This design was run with modified .lib files in place of the original ASAP7 PDK's. Gate delays, capacitances and power were changed (see the excerpt below), so these are not the results of the original ASAP7. The PDK's .lef, .gds and wire RC files are unchanged.

### config.mk
export PLATFORM = asap7
export DESIGN_NAME = mult_share_arbiter
export DESIGN_NICKNAME = d
export VERILOG_FILES = /design/src/rtl/mult_share_arbiter_pkg.sv /design/src/rtl/mult_share_arbiter_rr_arbiter.sv /design/src/rtl/mult_share_arbiter.sv
export SDC_FILE = /design/constraint.sdc
export NUM_CORES = 1
export LEC_CHECK = 0
export ABC_AREA = 1
export ABC_CLOCK_PERIOD_IN_PS = 655
export BUFFER_PORTS_ARGS = -buffer_cell BUFx4_ASAP7_75t_R
export CAP_MARGIN = 10
export CORE_MARGIN = 1.5
export CORE_UTILIZATION = 56
export CORNER = WC
export CTS_BUF_LIST = BUFx4_ASAP7_75t_R
export CTS_CLUSTER_SIZE = 28
export DETAILED_ROUTE_END_ITERATION = 16
export MAX_ROUTING_LAYER = M5
export PLACE_DENSITY = 0.95
export SETUP_SLACK_MARGIN = 2.0
export SKIP_CTS_REPAIR_TIMING = 1
export SLEW_MARGIN = 15
export SYNTH_ARGS = -nofsm -noshare
export SYNTH_HDL_FRONTEND = slang
export SYNTH_HIERARCHICAL = 1
export SYNTH_MINIMUM_KEEP_SIZE = 0
export SYNTH_SLANG_ARGS = --single-unit
export WC_NLDM_LIB_FILES = /design/modified/asap7sc7p5t_AO_RVT_SS_nldm_211120.lib /design/modified/asap7sc7p5t_INVBUF_RVT_SS_nldm_220122.lib /design/modified/asap7sc7p5t_OA_RVT_SS_nldm_211120.lib /design/modified/asap7sc7p5t_SIMPLE_RVT_SS_nldm_211120.lib /design/modified/asap7sc7p5t_SEQ_RVT_SS_nldm_220123.lib
### constraint.sdc
# times in ps, capacitances in fF
create_clock -name clk -period 655 [get_ports clk]
set_input_delay 98.25 -clock clk [delete_from_list [all_inputs] [get_ports clk]]
set_output_delay 98.25 -clock clk [all_outputs]
set_load 1 [all_outputs]
### src/rtl/mult_share_arbiter_pkg.sv
// Shared definitions for the multiplier-sharing arbiter: FSM encoding and
// the bit positions of the per-requester {a_signed, b_signed} field.
package mult_share_arbiter_pkg;

  typedef enum logic [1:0] {
    ST_IDLE  = 2'd0,
    ST_ISSUE = 2'd1,
    ST_WAIT  = 2'd2,
    ST_RESP  = 2'd3
  } state_e;

  localparam int SM_W     = 2;
  localparam int SM_A_BIT = 1;
  localparam int SM_B_BIT = 0;

endpackage

### src/rtl/mult_share_arbiter_rr_arbiter.sv
// Round-robin priority search: first asserted request at or above ptr_i,
// wrapping at NREQ-1. Purely combinational.
module rr_arbiter #(
  parameter int NREQ = 4,
  parameter int IDW  = 2
) (
  input  logic [NREQ-1:0] req_i,
  input  logic [IDW-1:0]  ptr_i,
  output logic [NREQ-1:0] grant_o,
  output logic [IDW-1:0]  id_o
);

  int             idx;
  logic [IDW-1:0] idx_w;
  logic           found;

  always_comb begin
    grant_o = '0;
    id_o    = '0;
    found   = 1'b0;
    idx     = 0;
    idx_w   = '0;
    for (int i = 0; i < NREQ; i++) begin
      idx   = (int'(ptr_i) + i) % NREQ;
      idx_w = IDW'(idx);
      if (!found && req_i[idx_w]) begin
        found          = 1'b1;
        grant_o[idx_w] = 1'b1;
        id_o           = idx_w;
      end
    end
  end

endmodule

### src/rtl/mult_share_arbiter.sv
// Shares one external multiplier among NREQ requesters: round-robin grant,
// single outstanding operation, timeout abort, result held until accepted.
module mult_share_arbiter
  import mult_share_arbiter_pkg::*;
#(
  parameter int NREQ    = 4,
  parameter int WIDTH   = 16,
  parameter int TIMEOUT = 64
) (
  input  logic                    clk,
  input  logic                    rst_n,
  input  logic [NREQ-1:0]         req_valid,
  output logic [NREQ-1:0]         req_ready,
  input  logic [NREQ*WIDTH-1:0]   req_a,
  input  logic [NREQ*WIDTH-1:0]   req_b,
  input  logic [2*NREQ-1:0]       req_sign_mode,
  output logic [NREQ-1:0]         rsp_valid,
  input  logic [NREQ-1:0]         rsp_ready,
  output logic [2*WIDTH-1:0]      rsp_product,
  output logic                    rsp_err,
  output logic                    mul_start,
  output logic [WIDTH-1:0]        mul_a,
  output logic [WIDTH-1:0]        mul_b,
  output logic [SM_W-1:0]         mul_sign_mode,
  input  logic [2*WIDTH-1:0]      mul_product,
  input  logic                    mul_done,
  input  logic                    mul_busy
);

  localparam int IDW = $clog2(NREQ);
  localparam int CW  = $clog2(TIMEOUT + 1);

  state_e            state_q;
  logic [IDW-1:0]    rr_ptr_q, rr_ptr_d, id_q;
  logic [CW-1:0]     cnt_q;
  logic              mul_start_q, rsp_err_q;
  logic [WIDTH-1:0]  mul_a_q, mul_b_q;
  logic [SM_W-1:0]   mul_sm_q;
  logic [NREQ-1:0]   rsp_valid_q;
  logic [2*WIDTH-1:0] rsp_product_q;

  logic [NREQ-1:0]   grant;
  logic [IDW-1:0]    grant_id;
  logic              handshake;

  logic [WIDTH-1:0]  a_arr  [NREQ];
  logic [WIDTH-1:0]  b_arr  [NREQ];
  logic [SM_W-1:0]   sm_arr [NREQ];

  for (genvar g = 0; g < NREQ; g++) begin : g_unpack
    assign a_arr[g]  = req_a[g*WIDTH +: WIDTH];
    assign b_arr[g]  = req_b[g*WIDTH +: WIDTH];
    assign sm_arr[g] = {req_sign_mode[2*g+SM_A_BIT], req_sign_mode[2*g+SM_B_BIT]};
  end

  rr_arbiter #(.NREQ(NREQ), .IDW(IDW)) u_rr_arbiter (
    .req_i   (req_valid),
    .ptr_i   (rr_ptr_q),
    .grant_o (grant),
    .id_o    (grant_id)
  );

  // Grant is re-evaluated every cycle so a withdrawn request never wins.
  assign req_ready = (rst_n && state_q == ST_IDLE && !mul_busy) ? grant : '0;
  assign handshake = |(req_valid & req_ready);
  assign rr_ptr_d  = (grant_id == IDW'(NREQ - 1)) ? '0 : grant_id + 1'b1;

  always_ff @(posedge clk or negedge rst_n) begin
    if (!rst_n) begin
      state_q       <= ST_IDLE;
      rr_ptr_q      <= '0;
      id_q          <= '0;
      cnt_q         <= '0;
      mul_start_q   <= 1'b0;
      mul_a_q       <= '0;
      mul_b_q       <= '0;
      mul_sm_q      <= '0;
      rsp_valid_q   <= '0;
      rsp_product_q <= '0;
      rsp_err_q     <= 1'b0;
    end else begin
      mul_start_q <= 1'b0;
      unique case (state_q)
        ST_IDLE: begin
          if (handshake) begin
            mul_a_q     <= a_arr[grant_id];
            mul_b_q     <= b_arr[grant_id];
            mul_sm_q    <= sm_arr[grant_id];
            id_q        <= grant_id;
            rr_ptr_q    <= rr_ptr_d;
            mul_start_q <= 1'b1;
            state_q     <= ST_ISSUE;
          end
        end
        ST_ISSUE: begin
          cnt_q   <= '0;
          state_q <= ST_WAIT;
        end
        ST_WAIT: begin
          if (mul_done) begin
            rsp_product_q <= mul_product;
            rsp_err_q     <= 1'b0;
            rsp_valid_q   <= NREQ'(1) << id_q;
            state_q       <= ST_RESP;
          end else if (cnt_q == CW'(TIMEOUT - 1)) begin
            // Abort: the multiplier never answered within TIMEOUT wait cycles.
            rsp_product_q <= '0;
            rsp_err_q     <= 1'b1;
            rsp_valid_q   <= NREQ'(1) << id_q;
            state_q       <= ST_RESP;
          end else begin
            cnt_q <= cnt_q + 1'b1;
          end
        end
        ST_RESP: begin
          if (rsp_ready[id_q]) begin
            rsp_valid_q <= '0;
            state_q     <= ST_IDLE;
          end
        end
        default: state_q <= ST_IDLE;
      endcase
    end
  end

  assign mul_start     = mul_start_q;
  assign mul_a         = mul_a_q;
  assign mul_b         = mul_b_q;
  assign mul_sign_mode = mul_sm_q;
  assign rsp_valid     = rsp_valid_q;
  assign rsp_product   = rsp_product_q;
  assign rsp_err       = rsp_err_q;

endmodule

### asap7_excerpts/config.mk
# Excerpt of asap7/config.mk
# The design's config.mk overrides what is set with ?=.
export DONT_USE_CELLS          = *x1p*_ASAP7* *xp*_ASAP7*
export DONT_USE_CELLS          += SDF* ICG*
export IO_PLACER_H             ?= M4
export IO_PLACER_V             ?= M5
export MIN_ROUTING_LAYER       ?= M2
export MIN_CLK_ROUTING_LAYER   ?= M4
export MAX_ROUTING_LAYER       ?= M7
### asap7_excerpts/tech.lef
# Excerpt of asap7/lef/asap7_tech_1x_201209.lef
LAYER M1
  TYPE ROUTING ;
  DIRECTION VERTICAL ;
  PITCH 0.036 ;
  WIDTH 0.018 ;
END M1
LAYER M2
  TYPE ROUTING ;
  DIRECTION HORIZONTAL ;
  WIDTH 0.018 ;
  PITCH 0.045 0.036 ;
END M2
LAYER M3
  TYPE ROUTING ;
  DIRECTION VERTICAL ;
  PITCH 0.036 ;
  WIDTH 0.018 ;
END M3
LAYER M4
  TYPE ROUTING ;
  DIRECTION HORIZONTAL ;
  PITCH 0.048 ;
  WIDTH 0.024 ;
END M4
LAYER M5
  TYPE ROUTING ;
  DIRECTION VERTICAL ;
  PITCH 0.048 ;
  WIDTH 0.024 ;
END M5
LAYER M6
  TYPE ROUTING ;
  DIRECTION HORIZONTAL ;
  PITCH 0.064 ;
  WIDTH 0.032 ;
END M6
LAYER M7
  TYPE ROUTING ;
  DIRECTION VERTICAL ;
  PITCH 0.064 ;
  WIDTH 0.032 ;
  TYPE ROUTING ;
  DIRECTION VERTICAL ;
END M7
# Excerpt of asap7/lef/asap7sc7p5t_28_R_1x_220121a.lef
SITE asap7sc7p5t
  CLASS CORE ;
  SIZE 0.054 BY 0.270 ;
END asap7sc7p5t
### asap7_excerpts/setRC.tcl
# Excerpt of asap7/setRC.tcl
# kohm/um and fF/um, for estimates until the routed wires are extracted.
set_layer_rc -layer M2 -resistance 4.62311E-02 -capacitance 1.84542E-01
set_layer_rc -layer M3 -resistance 3.63251E-02 -capacitance 1.53955E-01
set_layer_rc -layer M4 -resistance 2.03083E-02 -capacitance 1.89434E-01
set_layer_rc -layer M5 -resistance 1.93005E-02 -capacitance 1.71593E-01
set_layer_rc -layer M6 -resistance 1.18619E-02 -capacitance 1.76146E-01
set_layer_rc -layer M7 -resistance 1.25311E-02 -capacitance 1.47030E-01
set_wire_rc -signal -resistance 3.23151E-02 -capacitance 1.73323E-01
set_wire_rc -clock -resistance 5.13971E-02 -capacitance 1.44549E-01
### asap7_excerpts/modified/cells.lib
/* Modified .lib (not the original ASAP7 values) */
/* An excerpt, not the whole library; the values are the modified ones that the flow read. It holds,
   for a selection of cell families, the type with the most instances after synthesis. Some cells of
   the worst setup path after synthesis are included. Some of that path's arcs have their delay
   table, with only the index points near the path's slews and loads. Of an arc's conditions, only
   those that set its delay on the path are kept. Further tables are examples, with their first few
   index points only. Units and nominal conditions, the same in each file, are given once. Other
   cells, attributes and tables are omitted. */
/* /design/modified/asap7sc7p5t_AO_RVT_SS_nldm_211120.lib (modified) */
library (asap7sc7p5t_AO_RVT_SS_nldm_211120) {
  delay_model : table_lookup;
  capacitive_load_unit (1,ff);
  leakage_power_unit : "1pW";
  time_unit : "1ps";
  voltage_unit : "1V";
  nom_voltage : 0.63;
  lu_table_template (delay_template_7x7_x1) {
    variable_1 : input_net_transition;
    variable_2 : total_output_net_capacitance;
  }
  power_lut_template (power_template_7x7_x1) {
    variable_1 : input_transition_time;
    variable_2 : total_output_net_capacitance;
  }
  cell (AO21x1_ASAP7_75t_R) {
    area : 0.08748;
    leakage_power () {
      value : 1643.44;
    }
    pin (Y) {
      direction : output;
      function : "(A1 * A2) + (B)";
      max_capacitance : 46.08;
      internal_power () {
        related_pin : "B";
        when : "(!A1 * !A2)";
        rise_power (power_template_7x7_x1) {
          index_1 ("5, 10");
          index_2 ("0.72, 1.44, 2.88");
          values ( \
            "0.0842187, 0.0869815, 0.0890929", \
            "0.0817792, 0.0846489, 0.0869598" \
          );
        }
      }
    }
    pin (A1) {
      direction : input;
      capacitance : 0.535086;
    }
    pin (A2) {
      direction : input;
      capacitance : 0.549382;
    }
    pin (B) {
      direction : input;
      capacitance : 0.550307;
    }
  }
  cell (AOI211x1_ASAP7_75t_R) {
    area : 0.17496;
    pin (Y) {
      direction : output;
      function : "(!A1 * !B * !C) + (!A2 * !B * !C)";
      max_capacitance : 46.08;
      timing () {
        related_pin : "A1";
        timing_sense : negative_unate;
        timing_type : combinational;
        cell_fall (delay_template_7x7_x1) {
          index_1 ("10, 20, 40, 80");
          index_2 ("2.88, 5.76");
          values ( \
            "25.6072, 41.538", \
            "27.2824, 43.1975", \
            "30.6281, 46.5745", \
            "37.2452, 53.1128" \
          );
        }
      }
    }
    pin (A1) {
      direction : input;
      capacitance : 0.79116;
    }
    pin (A2) {
      direction : input;
      capacitance : 0.876576;
    }
    pin (B) {
      direction : input;
      capacitance : 0.852921;
    }
    pin (C) {
      direction : input;
      capacitance : 0.940585;
    }
  }
}
/* /design/modified/asap7sc7p5t_INVBUF_RVT_SS_nldm_220122.lib (modified) */
library (asap7sc7p5t_INVBUF_RVT_SS_nldm_211120) {
  lu_table_template (delay_template_7x7_x1) {
    variable_1 : input_net_transition;
    variable_2 : total_output_net_capacitance;
  }
  cell (BUFx2_ASAP7_75t_R) {
    area : 0.0729;
    leakage_power () {
      value : 1169.26;
    }
    pin (Y) {
      direction : output;
      function : "A";
      max_capacitance : 92.16;
    }
    pin (A) {
      direction : input;
      capacitance : 0.64832;
    }
  }
  cell (BUFx6f_ASAP7_75t_R) {
    area : 0.1458;
    pin (Y) {
      direction : output;
      function : "A";
      max_capacitance : 184.32;
      timing () {
        related_pin : "A";
        timing_sense : positive_unate;
        timing_type : combinational;
        cell_fall (delay_template_7x7_x1) {
          index_1 ("5, 10");
          index_2 ("5.76, 11.52, 23.04");
          values ( \
            "13.4083, 16.2247, 21.2246", \
            "14.3216, 17.1134, 22.1158" \
          );
        }
      }
    }
    pin (A) {
      direction : input;
      capacitance : 1.43263;
    }
  }
  cell (INVx1_ASAP7_75t_R) {
    area : 0.04374;
    leakage_power () {
      value : 396.008;
    }
    pin (Y) {
      direction : output;
      function : "!A";
      max_capacitance : 46.08;
    }
    pin (A) {
      direction : input;
      capacitance : 0.781334;
    }
  }
  cell (INVx2_ASAP7_75t_R) {
    area : 0.05832;
    pin (Y) {
      direction : output;
      function : "!A";
      max_capacitance : 92.16;
      timing () {
        related_pin : "A";
        timing_sense : negative_unate;
        timing_type : combinational;
        cell_fall (delay_template_7x7_x1) {
          index_1 ("5, 10, 20");
          index_2 ("1.44, 2.88");
          values ( \
            "4.35958, 6.371", \
            "5.39415, 7.4104", \
            "7.22133, 9.57366" \
          );
        }
      }
    }
    pin (A) {
      direction : input;
      capacitance : 1.49764;
    }
  }
}
/* /design/modified/asap7sc7p5t_OA_RVT_SS_nldm_211120.lib (modified) */
library (asap7sc7p5t_OA_RVT_SS_nldm_211120) {
  lu_table_template (delay_template_7x7_x1) {
    variable_1 : input_net_transition;
    variable_2 : total_output_net_capacitance;
  }
  cell (OA21x2_ASAP7_75t_R) {
    area : 0.10206;
    leakage_power () {
      value : 2196.2;
    }
    pin (Y) {
      direction : output;
      function : "(A1 * B) + (A2 * B)";
      max_capacitance : 92.16;
    }
    pin (A1) {
      direction : input;
      capacitance : 0.533525;
    }
    pin (A2) {
      direction : input;
      capacitance : 0.564641;
    }
    pin (B) {
      direction : input;
      capacitance : 0.552872;
    }
  }
  cell (OAI21x1_ASAP7_75t_R) {
    area : 0.11664;
    pin (Y) {
      direction : output;
      function : "(!A1 * !A2) + (!B)";
      max_capacitance : 46.08;
      timing () {
        related_pin : "A2";
        timing_sense : negative_unate;
        timing_type : combinational;
        cell_fall (delay_template_7x7_x1) {
          index_1 ("20, 40, 80");
          index_2 ("0.72, 1.44");
          values ( \
            "9.1015, 11.1325", \
            "11.5202, 13.8648", \
            "15.027, 18.0805" \
          );
        }
      }
    }
    pin (A1) {
      direction : input;
      capacitance : 1.06937;
    }
    pin (A2) {
      direction : input;
      capacitance : 0.909342;
    }
    pin (B) {
      direction : input;
      capacitance : 1.21426;
    }
  }
}
/* /design/modified/asap7sc7p5t_SIMPLE_RVT_SS_nldm_211120.lib (modified) */
library (asap7sc7p5t_SIMPLE_RVT_SS_nldm_211120) {
  lu_table_template (delay_template_7x7_x1) {
    variable_1 : input_net_transition;
    variable_2 : total_output_net_capacitance;
  }
  power_lut_template (power_template_7x7_x1) {
    variable_1 : input_transition_time;
    variable_2 : total_output_net_capacitance;
  }
  cell (AND2x2_ASAP7_75t_R) {
    area : 0.08748;
    leakage_power () {
      value : 1648.68;
    }
    pin (Y) {
      direction : output;
      function : "(A * B)";
      max_capacitance : 92.16;
      internal_power () {
        related_pin : "B";
        rise_power (power_template_7x7_x1) {
          index_1 ("5, 10, 20");
          index_2 ("1.44, 2.88, 5.76");
          values ( \
            "0.13746, 0.143449, 0.148768", \
            "0.135778, 0.141371, 0.146836", \
            "0.132263, 0.137443, 0.142603" \
          );
        }
      }
    }
    pin (A) {
      direction : input;
      capacitance : 0.639919;
    }
    pin (B) {
      direction : input;
      capacitance : 0.701255;
    }
  }
  cell (AND3x2_ASAP7_75t_R) {
    area : 0.10206;
    pin (Y) {
      direction : output;
      function : "(A * B * C)";
      max_capacitance : 92.16;
      timing () {
        related_pin : "B";
        timing_sense : positive_unate;
        timing_type : combinational;
        cell_fall (delay_template_7x7_x1) {
          index_1 ("5, 10");
          index_2 ("1.44, 2.88, 5.76");
          values ( \
            "14.314, 16.8411, 21.2156", \
            "15.318, 17.8471, 22.2194" \
          );
        }
      }
    }
    pin (A) {
      direction : input;
      capacitance : 0.783737;
    }
    pin (B) {
      direction : input;
      capacitance : 0.728559;
    }
    pin (C) {
      direction : input;
      capacitance : 0.775377;
    }
  }
  cell (NAND2x1_ASAP7_75t_R) {
    area : 0.08748;
    leakage_power () {
      value : 907.711;
    }
    pin (Y) {
      direction : output;
      function : "(!A) + (!B)";
      max_capacitance : 46.08;
      timing () {
        related_pin : "A";
        timing_sense : negative_unate;
        timing_type : combinational;
        cell_rise (delay_template_7x7_x1) {
          index_1 ("5, 10, 20");
          index_2 ("0.72, 1.44, 2.88");
          values ( \
            "12.9827, 17.0994, 25.1592", \
            "14.4088, 18.5608, 26.6541", \
            "17.4771, 21.6039, 29.6974" \
          );
        }
      }
    }
    pin (A) {
      direction : input;
      capacitance : 1.29486;
    }
    pin (B) {
      direction : input;
      capacitance : 1.29422;
    }
  }
  cell (NOR2x1_ASAP7_75t_R) {
    area : 0.08748;
    leakage_power () {
      value : 838.569;
    }
    pin (Y) {
      direction : output;
      function : "(!A * !B)";
      max_capacitance : 46.08;
      timing () {
        related_pin : "A";
        timing_sense : negative_unate;
        timing_type : combinational;
        cell_rise (delay_template_7x7_x1) {
          index_1 ("5, 10, 20");
          index_2 ("0.72, 1.44, 2.88");
          values ( \
            "9.90074, 13.2023, 19.7334", \
            "11.0595, 14.3856, 20.9435", \
            "13.0656, 16.4165, 23.0143" \
          );
        }
      }
    }
    pin (A) {
      direction : input;
      capacitance : 1.21286;
    }
    pin (B) {
      direction : input;
      capacitance : 1.23279;
    }
  }
  cell (OR2x2_ASAP7_75t_R) {
    area : 0.08748;
    leakage_power () {
      value : 2287.33;
    }
    pin (Y) {
      direction : output;
      function : "(A) + (B)";
      max_capacitance : 92.16;
      timing () {
        related_pin : "B";
        timing_sense : positive_unate;
        timing_type : combinational;
        cell_fall (delay_template_7x7_x1) {
          index_1 ("5, 10");
          index_2 ("1.44, 2.88");
          values ( \
            "21.1838, 24.3589", \
            "21.9427, 25.1282" \
          );
        }
      }
    }
    pin (A) {
      direction : input;
      capacitance : 0.548719;
    }
    pin (B) {
      direction : input;
      capacitance : 0.564712;
    }
  }
  cell (TIEHIx1_ASAP7_75t_R) {
    area : 0.04374;
    leakage_power () {
      value : 0.925386;
    }
    pin (H) {
      direction : output;
      function : "1";
    }
  }
  cell (XNOR2x2_ASAP7_75t_R) {
    area : 0.16038;
    leakage_power () {
      value : 3870.35;
    }
    pin (Y) {
      direction : output;
      function : "(A * B) + (!A * !B)";
      max_capacitance : 92.16;
      timing () {
        related_pin : "A";
        timing_sense : negative_unate;
        timing_type : combinational;
        when : "!B";
        cell_fall (delay_template_7x7_x1) {
          index_1 ("10, 20");
          index_2 ("1.44, 2.88, 5.76");
          values ( \
            "34.6643, 38.3473, 44.296", \
            "36.9345, 40.6111, 46.5432" \
          );
        }
      }
    }
    pin (A) {
      direction : input;
      capacitance : 1.08263;
    }
    pin (B) {
      direction : input;
      capacitance : 1.03055;
    }
  }
}
/* /design/modified/asap7sc7p5t_SEQ_RVT_SS_nldm_220123.lib (modified) */
library (asap7sc7p5t_SEQ_RVT_SS_nldm_220123) {
  lu_table_template (delay_template_7x7) {
    variable_1 : input_net_transition;
    variable_2 : total_output_net_capacitance;
  }
  power_lut_template (passive_power_template_7x1) {
    variable_1 : input_transition_time;
  }
  cell (DFFASRHQNx1_ASAP7_75t_R) {
    area : 0.37908;
    leakage_power () {
      value : 2362.59;
    }
    pin (QN) {
      direction : output;
      function : "IQN";
      max_capacitance : 46.08;
      timing () {
        related_pin : "CLK";
        timing_sense : non_unate;
        timing_type : rising_edge;
        cell_fall (delay_template_7x7) {
          index_1 ("5, 10");
          index_2 ("1.44, 2.88");
          values ( \
            "62.7889, 72.7258", \
            "64.0861, 74.025" \
          );
        }
      }
    }
    pin (CLK) {
      direction : input;
      capacitance : 0.516439;
      internal_power () {
        when : "(!D * !RESETN * !SETN * !QN)";
        rise_power (passive_power_template_7x1) {
          index_1 ("5, 10, 20");
          values ( \
            "0.152833, 0.151701, 0.149908" \
          );
        }
      }
    }
    pin (D) {
      direction : input;
      capacitance : 0.628095;
    }
    pin (RESETN) {
      direction : input;
      capacitance : 0.83779;
    }
    pin (SETN) {
      direction : input;
      capacitance : 1.22143;
    }
    ff (IQN,IQNN) {
      clear : "!SETN";
      clocked_on : "CLK";
      next_state : "!D";
      preset : "!RESETN";
    }
  }
}
# results with the modified .lib
Word level (Yosys, flattened, before mapping)
Index checks and enable logic that the tools add are counted.
Storage, ports and cells
  logic and storage cells: 123
  flip-flop bits (word level): 85
  output and inout bits: 76
  input bits: 180
Cells by class
  equality and inequality tests: 10
  bitwise gates (word level): 5
  shift-type cells: 1
  mux-type cells: 58
  $lt $le $gt $ge: 10
  reduce and logical (&&, ||, !) cells: 23
  $add $sub $neg: 5
Operator list (count)
  binary-select mux 16 bit (select 2 bit): 2
  2-to-1 mux 16 bit: 4
  2-to-1 mux 32 bit: 2
  2-to-1 mux 4 bit: 8
  2-to-1 mux 2 bit: 11
  2-to-1 mux 1 bit: 16
  < comparator 2 x 3 -> 1 bit (second input constant): 5
  2-to-1 mux 7 bit: 2
  one-hot mux 7 bit (2 select lines): 1
  bitwise OR 4 bit: 3
  binary-select mux 1 bit (select 2 bit): 5
  logical AND 1 bit: 9
  AND reduction 3 bit: 3
  demux 1 bit (select 2 bit): 4
  >= comparator 2 x 1 -> 1 bit (second input constant): 4
  inequality test 2 bit (second input constant): 4
  one-hot mux 2 bit (4 select lines): 1
  one-hot mux 4 bit (2 select lines): 1
  adder 7 x 1 -> 7 bit (second input constant): 1
  == test 7 x 6 -> 1 bit (second input constant): 1
  == test 2 bit (second input constant): 3
  nonzero test 2 bit: 3
  adder 2 x 1 -> 2 bit (second input constant): 2
  adder 2 bit (second input constant): 2
  11 further kinds: 15

Logic depth before layout (Yosys ltp)
  depth in word-level cells: 17
  mapped depth: 18
  mapped depth without buffers: 14

Cells and area by module
Netlist, hierarchy kept.
Modules (own cells, without submodules)
  mult_share_arbiter: area an instance 73.644 µm², seq. area each 32.222 µm², cells each 554, times used 1
  rr_arbiter: area an instance 8.019 µm², seq. area each 0.000 µm², cells each 82, times used 1

Worst setup path before layout
No wires, ideal clock.
  path type: reg2reg
  from: register rr_ptr_q[1]
  to: register id_q[0]
  setup time: 25.0 ps
  arrival: 356.2 ps
  stages on the path, launching flop included: 16
  slack: 273.7 ps
  buffers on the path: 3
  clock period less this slack: 381.3 ps
  required time: 630.0 ps
  cells stage by stage: DFFASRHQNx1 > INVx1 > BUFx6f > XNOR2x2 > OAI21x1 > AOI211x1 > INVx2 > OAI21x1 > OR2x2 > AND3x2 > AOI22x1 > AND2x4 > INVx2 > BUFx6f > BUFx6f > OAI21x1
Between the ends
  cells in the longest elaborated chain, start to end: 16
  elaborated cells between the ends (all ways): 55
  those cells by class: add/sub: 3; order compare: 8; mux: 28; bitwise: 4; reduce/logical: 12
Ends and longest elaborated chain
  start, declared: RTL line mult_share_arbiter.sv:34  | logic [IDW-1:0] rr_ptr_q, rr_ptr_d, id_q;
  start signal, assigned: RTL line mult_share_arbiter.sv:90  | rr_ptr_q <= rr_ptr_d;
  parallel branches: the longest is 11 deep, another holds < comparator 2 x 3 -> 1 bit
  2-to-1 mux 4 bit *: RTL line mult_share_arbiter_rr_arbiter.sv:26  | if (!found && req_i[idx_w]) begin
  via grant[3]: RTL line mult_share_arbiter.sv:42  | logic [NREQ-1:0] grant;
  2-to-1 mux 4 bit *: RTL line mult_share_arbiter.sv:64  | assign req_ready = (rst_n && state_q == ST_IDLE && !mul_busy) ? grant : '0;
  via req_ready[3]: RTL line mult_share_arbiter.sv:13  | output logic [NREQ-1:0] req_ready,
  AND 4 bit *: RTL line mult_share_arbiter.sv:65  | assign handshake = |(req_valid & req_ready);
  OR reduction 4 bit *: RTL line mult_share_arbiter.sv:65
  AND reduction 2 bit (no line) *
  end signal, assigned: RTL line mult_share_arbiter.sv:89  | id_q <= grant_id;
  end, declared: RTL line mult_share_arbiter.sv:34
Mark *: on every way through the listed nets, which the timed path passes. The select of a mux whose other input is x is not followed.
A chain may end at the register's enable or synchronous reset.

Worst setup path in the final report
  from: register rr_ptr_q[0]
  to: register mul_sm_q[1] (netlist: mul_sign_mode[1])
Between the ends
  cells in the longest elaborated chain, start to end: 16
  elaborated cells between the ends (all ways): 59
  those cells by class: add/sub: 3; order compare: 8; mux: 31; bitwise: 5; reduce/logical: 12
Ends and longest elaborated chain
  parallel branches: the longest is 11 deep, another holds adder 2 x 1 -> 2 bit
  2-to-1 mux 2 bit *: RTL line mult_share_arbiter_rr_arbiter.sv:26
  via grant_id[0]: RTL line mult_share_arbiter.sv:43  | logic [IDW-1:0] grant_id;
  NOT 2 -> 3 bit (implied by the code) *: RTL line mult_share_arbiter.sv:88  | mul_sm_q <= sm_arr[grant_id];
  binary-select mux 2 bit (select 2 bit) *: RTL line mult_share_arbiter.sv:88
  2-to-1 mux 2 bit (implied by the code) * (2 in series): RTL line mult_share_arbiter.sv:88
  end signal, assigned: RTL line mult_share_arbiter.sv:88
  end, declared: RTL line mult_share_arbiter.sv:38  | logic [SM_W-1:0] mul_sm_q;
Marks and branches as above.

Cells and area after synthesis, for the excerpt's cell types
Instances and area
  INVx1: count 105, area 4.593 µm²
  DFFASRHQNx1: count 85, area 32.222 µm²
  AO21x1: count 69, area 6.036 µm²
  AND2x2: count 53, area 4.636 µm²
  OR2x2: count 38, area 3.324 µm²
  OA21x2: count 35, area 3.572 µm²
  BUFx2: count 35, area 2.552 µm²
  OAI21x1: count 27, area 3.149 µm²
  NOR2x1: count 12, area 1.050 µm²
  NAND2x1: count 7, area 0.612 µm²
  BUFx6f: count 4, area 0.583 µm²
  AND3x2: count 4, area 0.408 µm²
  XNOR2x2: count 3, area 0.481 µm²
  INVx2: count 3, area 0.175 µm²
  AOI211x1: count 1, area 0.175 µm²
  TIEHIx1: count 1, area 0.044 µm²
  other types (14): count 154, area 18.050 µm²
  all cells: count 636, area 81.663 µm²

Cell delays on the worst setup path before layout
No wires, ideal clock.
Launch
  path type: reg2reg
  launch clock arrival: 0.0 ps
Arc by arc
  DFFASRHQNx1: timing arc CLK -> QN, edges rise -> fall, input transition 0.0 ps, load 1.84 fF, arc delay 64.2 ps
  INVx1: timing arc A -> Y, edges fall -> rise, input transition 34.4 ps, load 1.43 fF, arc delay 14.2 ps
  BUFx6f: timing arc A -> Y, edges rise -> rise, input transition 17.0 ps, load 8.90 fF, arc delay 16.2 ps
  XNOR2x2: timing arc A -> Y, edges rise -> fall, input transition 13.6 ps, load 4.59 fF, arc delay 42.7 ps
  OAI21x1: timing arc B -> Y, edges fall -> rise, input transition 22.7 ps, load 1.71 fF, arc delay 10.8 ps
  AOI211x1: timing arc A1 -> Y, edges rise -> fall, input transition 22.2 ps, load 4.25 fF, arc delay 35.2 ps
  INVx2: timing arc A -> Y, edges fall -> rise, input transition 59.8 ps, load 2.85 fF, arc delay 17.2 ps
  OAI21x1: timing arc A2 -> Y, edges rise -> fall, input transition 20.5 ps, load 0.56 fF, arc delay 8.7 ps
  OR2x2: timing arc B -> Y, edges fall -> fall, input transition 9.3 ps, load 0.71 fF, arc delay 20.2 ps
  AND3x2: timing arc B -> Y, edges fall -> fall, input transition 8.5 ps, load 1.93 fF, arc delay 15.9 ps
  AOI22x1: timing arc B1 -> Y, edges fall -> rise, input transition 9.2 ps, load 7.46 fF, arc delay 39.1 ps
  AND2x4: timing arc B -> Y, edges rise -> rise, input transition 74.9 ps, load 2.96 fF, arc delay 26.1 ps
  INVx2: timing arc A -> Y, edges rise -> fall, input transition 11.6 ps, load 2.73 fF, arc delay 7.5 ps
  BUFx6f: timing arc A -> Y, edges fall -> fall, input transition 9.1 ps, load 6.18 fF, arc delay 14.4 ps
  BUFx6f: timing arc A -> Y, edges fall -> fall, input transition 8.8 ps, load 6.19 fF, arc delay 14.3 ps
  OAI21x1: timing arc A2 -> Y, edges fall -> rise, input transition 8.9 ps, load 0.63 fF, arc delay 9.4 ps
At the end point
  arrival: 356.2 ps
  required time: 630.0 ps
  slack: 273.7 ps

# results with the modified .lib
==> flow_summary.toml <==
[routing]
drc = 0
totalWireLength_microns = 2250
drtIter0Drc = 148
via_count = 7036
top_layer_used = "M5"
routedWlPerCell_microns = 2.15
via_per_inst = 6.73
first_pass_iters = 4
wl_m3_microns = 995
drtAntennaViolNets = 0
m4WireLength_microns = 440
wl_m2_microns = 692

[clocking]
cts_tree = "built"
cts_buffers = 9
clockBufferDepth = 2
clk_pin_slew_ps = 25
clkSinkCount = 85
root_buffer = "BUFx4"
clock_latency_ps = 49
cts_max_level = 3

[worst_setup_path]
cp_cell_sequence = "INVx1, INVx2, OR2x2, INVx1, OAI22x1, AOI21x1, NAND2x2, AOI22x1, BUFx2, AND2x2, AO21x1, AO22x1, AO21x1"
cp_top_family = "buffers and inverters"
worstSetupPathType = "reg -> reg"
critical_path_required_ps = 682
r2r-start = "rr_ptr_q[0]$_DFFE_PN0P_"
critPathBufInv = 4
critical_path.startpoint = "rr_ptr_q[0]$_DFFE_PN0P_"
crit_path_end_kind = "register"
slowest_stage = "INVx1"
worstPathArrival_ps = 559
cp_max_fo = 69
start_kind = "register"
slowest_delay_ps = 79

[power_and_ir_drop]
p_per_area_nw_per_um2 = 7670
leakagePower_uw = 0.890
vdd_drop_max_mv = 4.03
fin_total_pwr_uw = 868

[place]
numPortBuffers = 255
hpwl_microns = 1810
routabilityCongestion = 0.679
place_inst = 1030
placed_area_sq_um = 111
dp_slack_ps = 139

[sta]
max_freq_mhz = 1880
post-route-min-period_ps = 532
setup_viol = 0
hold_viol = 0
final.setup.tns_ps = 0
finalClockSkew_ps = 4.39
finalCritPeriodShare_pct = 81.3
maxSlewHeadroom_pct = 23.4
worst_slack_ps = 123
rsz0062_at_grt = "false"
finalMaxSlewViolations = 0
worst_pin_slew_ps = 245

[global_routing]
grt_pass1_wl_microns = 3460
grt_pass1_vias = 6793
grt.total_usage_pct = 15.7
grt_max_degree = 70
overflow = 0

[floorplanning]
row_count = 44
initial_core_util_pct = 57.1
chipWidth_microns = 15.1
die_y_microns = 15.1
boundaryPins = 256
core_sq_um = 143
dieArea_sq_um = 227

[synth]
ys_types = 30
async_flop_share_pct = 100
yosysSeqAreaShare_pct = 39.5
synth_seq_cells = 85
syn_area_sq_um = 81.7
syn_inst = 636
ys.flop_type = "DFFASRHQNx1"
syn_area_per_cell_sq_um = 0.128
yosys_warnings = 33

[hold_path]
hold_path.class = "in -> async"

[run]
drv_cap = 0

[layout]
nets = 1133
antenna_cells = 0
drive_gt1_share_pct = 44.7
fin_cells = 1046
fin_area_sq_um = 113
syn2layout_area_growth_pct = 38.6

[status]
status = "finished, final reports clean"
## cell type report
cell class	count	area (sq um)
clock buffers	9	0.919
clock inverters	7	1.05
fillers	683	29.9
inverters	108	4.78
multi-input cells	401	41.3
flip-flops and latches	85	32.2
well taps	88	2.57
tie cells	85	3.72
repair buffers	263	26.6
## Yosys cell counts, types with 2 or more instances
master / count / area share, %
XOR2x2: 3 / 0.59
BUFx6f: 4 / 0.71
OAI21x1: 27 / 3.9
XNOR2x2: 3 / 0.59
AOI21x1: 12 / 1.7
AO22x1: 66 / 11
NOR2x1: 12 / 1.3
AND3x2: 4 / 0.50
AND3x1: 44 / 4.7
INVx2: 3 / 0.21
OR3x1: 3 / 0.32
AND2x2: 53 / 5.7
DFFASRHQNx1: 85 / 39
AO21x1: 69 / 7.4
OR2x2: 38 / 4.1
BUFx2: 35 / 3.1
NAND2x1: 7 / 0.75
AO21x2: 6 / 0.75
INVx1: 105 / 5.6
AOI22x1: 5 / 0.89
OA21x2: 35 / 4.4
AND2x4: 2 / 0.36
OAI22x1: 8 / 1.4
## per-layer routing
| layer | track usage (%) | vias to the layer above |
|---|---|---|
| M1 | - | 2672 |
| M2 | 23.8 | 3587 |
| M3 | 22.6 | 656 |
| M4 | 8.61 | 121 |
| M5 | 4.38 | 0 |
| M6 | - | 0 |
| M7 | - | - |
## sequential cells by signal, indices dropped and copies added (netlist names), 4 cells and up
name	cells
rsp_product	32
mul_a	16
mul_b	16
cnt_q	7
rsp_valid	4
## where the power goes
part	switching (uW)	internal, uW	leakage, uW	total [uW]
Sequential	26.2	129	0.110	156
Combinational	327	313	0.765	641
Clock	53.4	17.8	0.0149	71.2
## metrics by stage
stage	hold WS (ps)	util (%)
global route	48.9	79.1
floorplan	53.8	-
CTS	52.4	79.1
detailed placement	55.4	77.7
global placement	55.0	77.7
finish	52.3	79.1
## cells in the final DEF (no fill, tap or decap), drive strengths merged
| cell | count |
|---|---|
| OA21 | 35 |
| AO22 | 66 |
| DFFASRHQN | 85 |
| OAI21 | 27 |
| AOI21 | 12 |
| OAI22 | 8 |
| TIEHI | 85 |
| AOI22 | 5 |
| XOR2 | 3 |
| OR4 | 1 |
| INV | 113 |
| NAND2 | 8 |
| CKINVDC | 2 |
| BUF | 272 |
| AND2 | 55 |
| AOI211 | 1 |
| OR2 | 38 |
| XNOR2 | 3 |
| AO21 | 75 |
| AND3 | 48 |
| NOR2 | 13 |
| OR3 | 3 |
## kinds of logic (layout without fill, tap and decap cells)
| logic type | after synthesis | in the layout | synth area share [%] |
|---|---|---|---|
| XOR/XNOR | 6 | 6 | 1.18 |
| AND/OR/NAND/NOR | 166 | 166 | 18.2 |
| flip-flops | 85 | 85 | 39.5 |
| buffers and inverters | 149 | 387 | 9.93 |
| AO/OA/AOI/OAI | 229 | 229 | 31.2 |
| other | 1 | 85 | 0.0536 |
## path summary, 6_finish.rpt
path                                                endpoint  slack, ps  cells after the start
worst max-delay path            mul_sign_mode[1]$_DFFE_PN0P_        123                     13
worst min-delay path                    cnt_q[5]$_DFFE_PN0P_         52                      1
worst max register to register  mul_sign_mode[1]$_DFFE_PN0P_        123                     13
worst min register to register       rr_ptr_q[1]$_DFFE_PN0P_         55                      1
max in group asynchronous        rsp_product[16]$_DFFE_PN0P_        454                      2
min in group clk                     rr_ptr_q[1]$_DFFE_PN0P_         55                      1
Note: power is estimated with default switching activity, not from simulation.
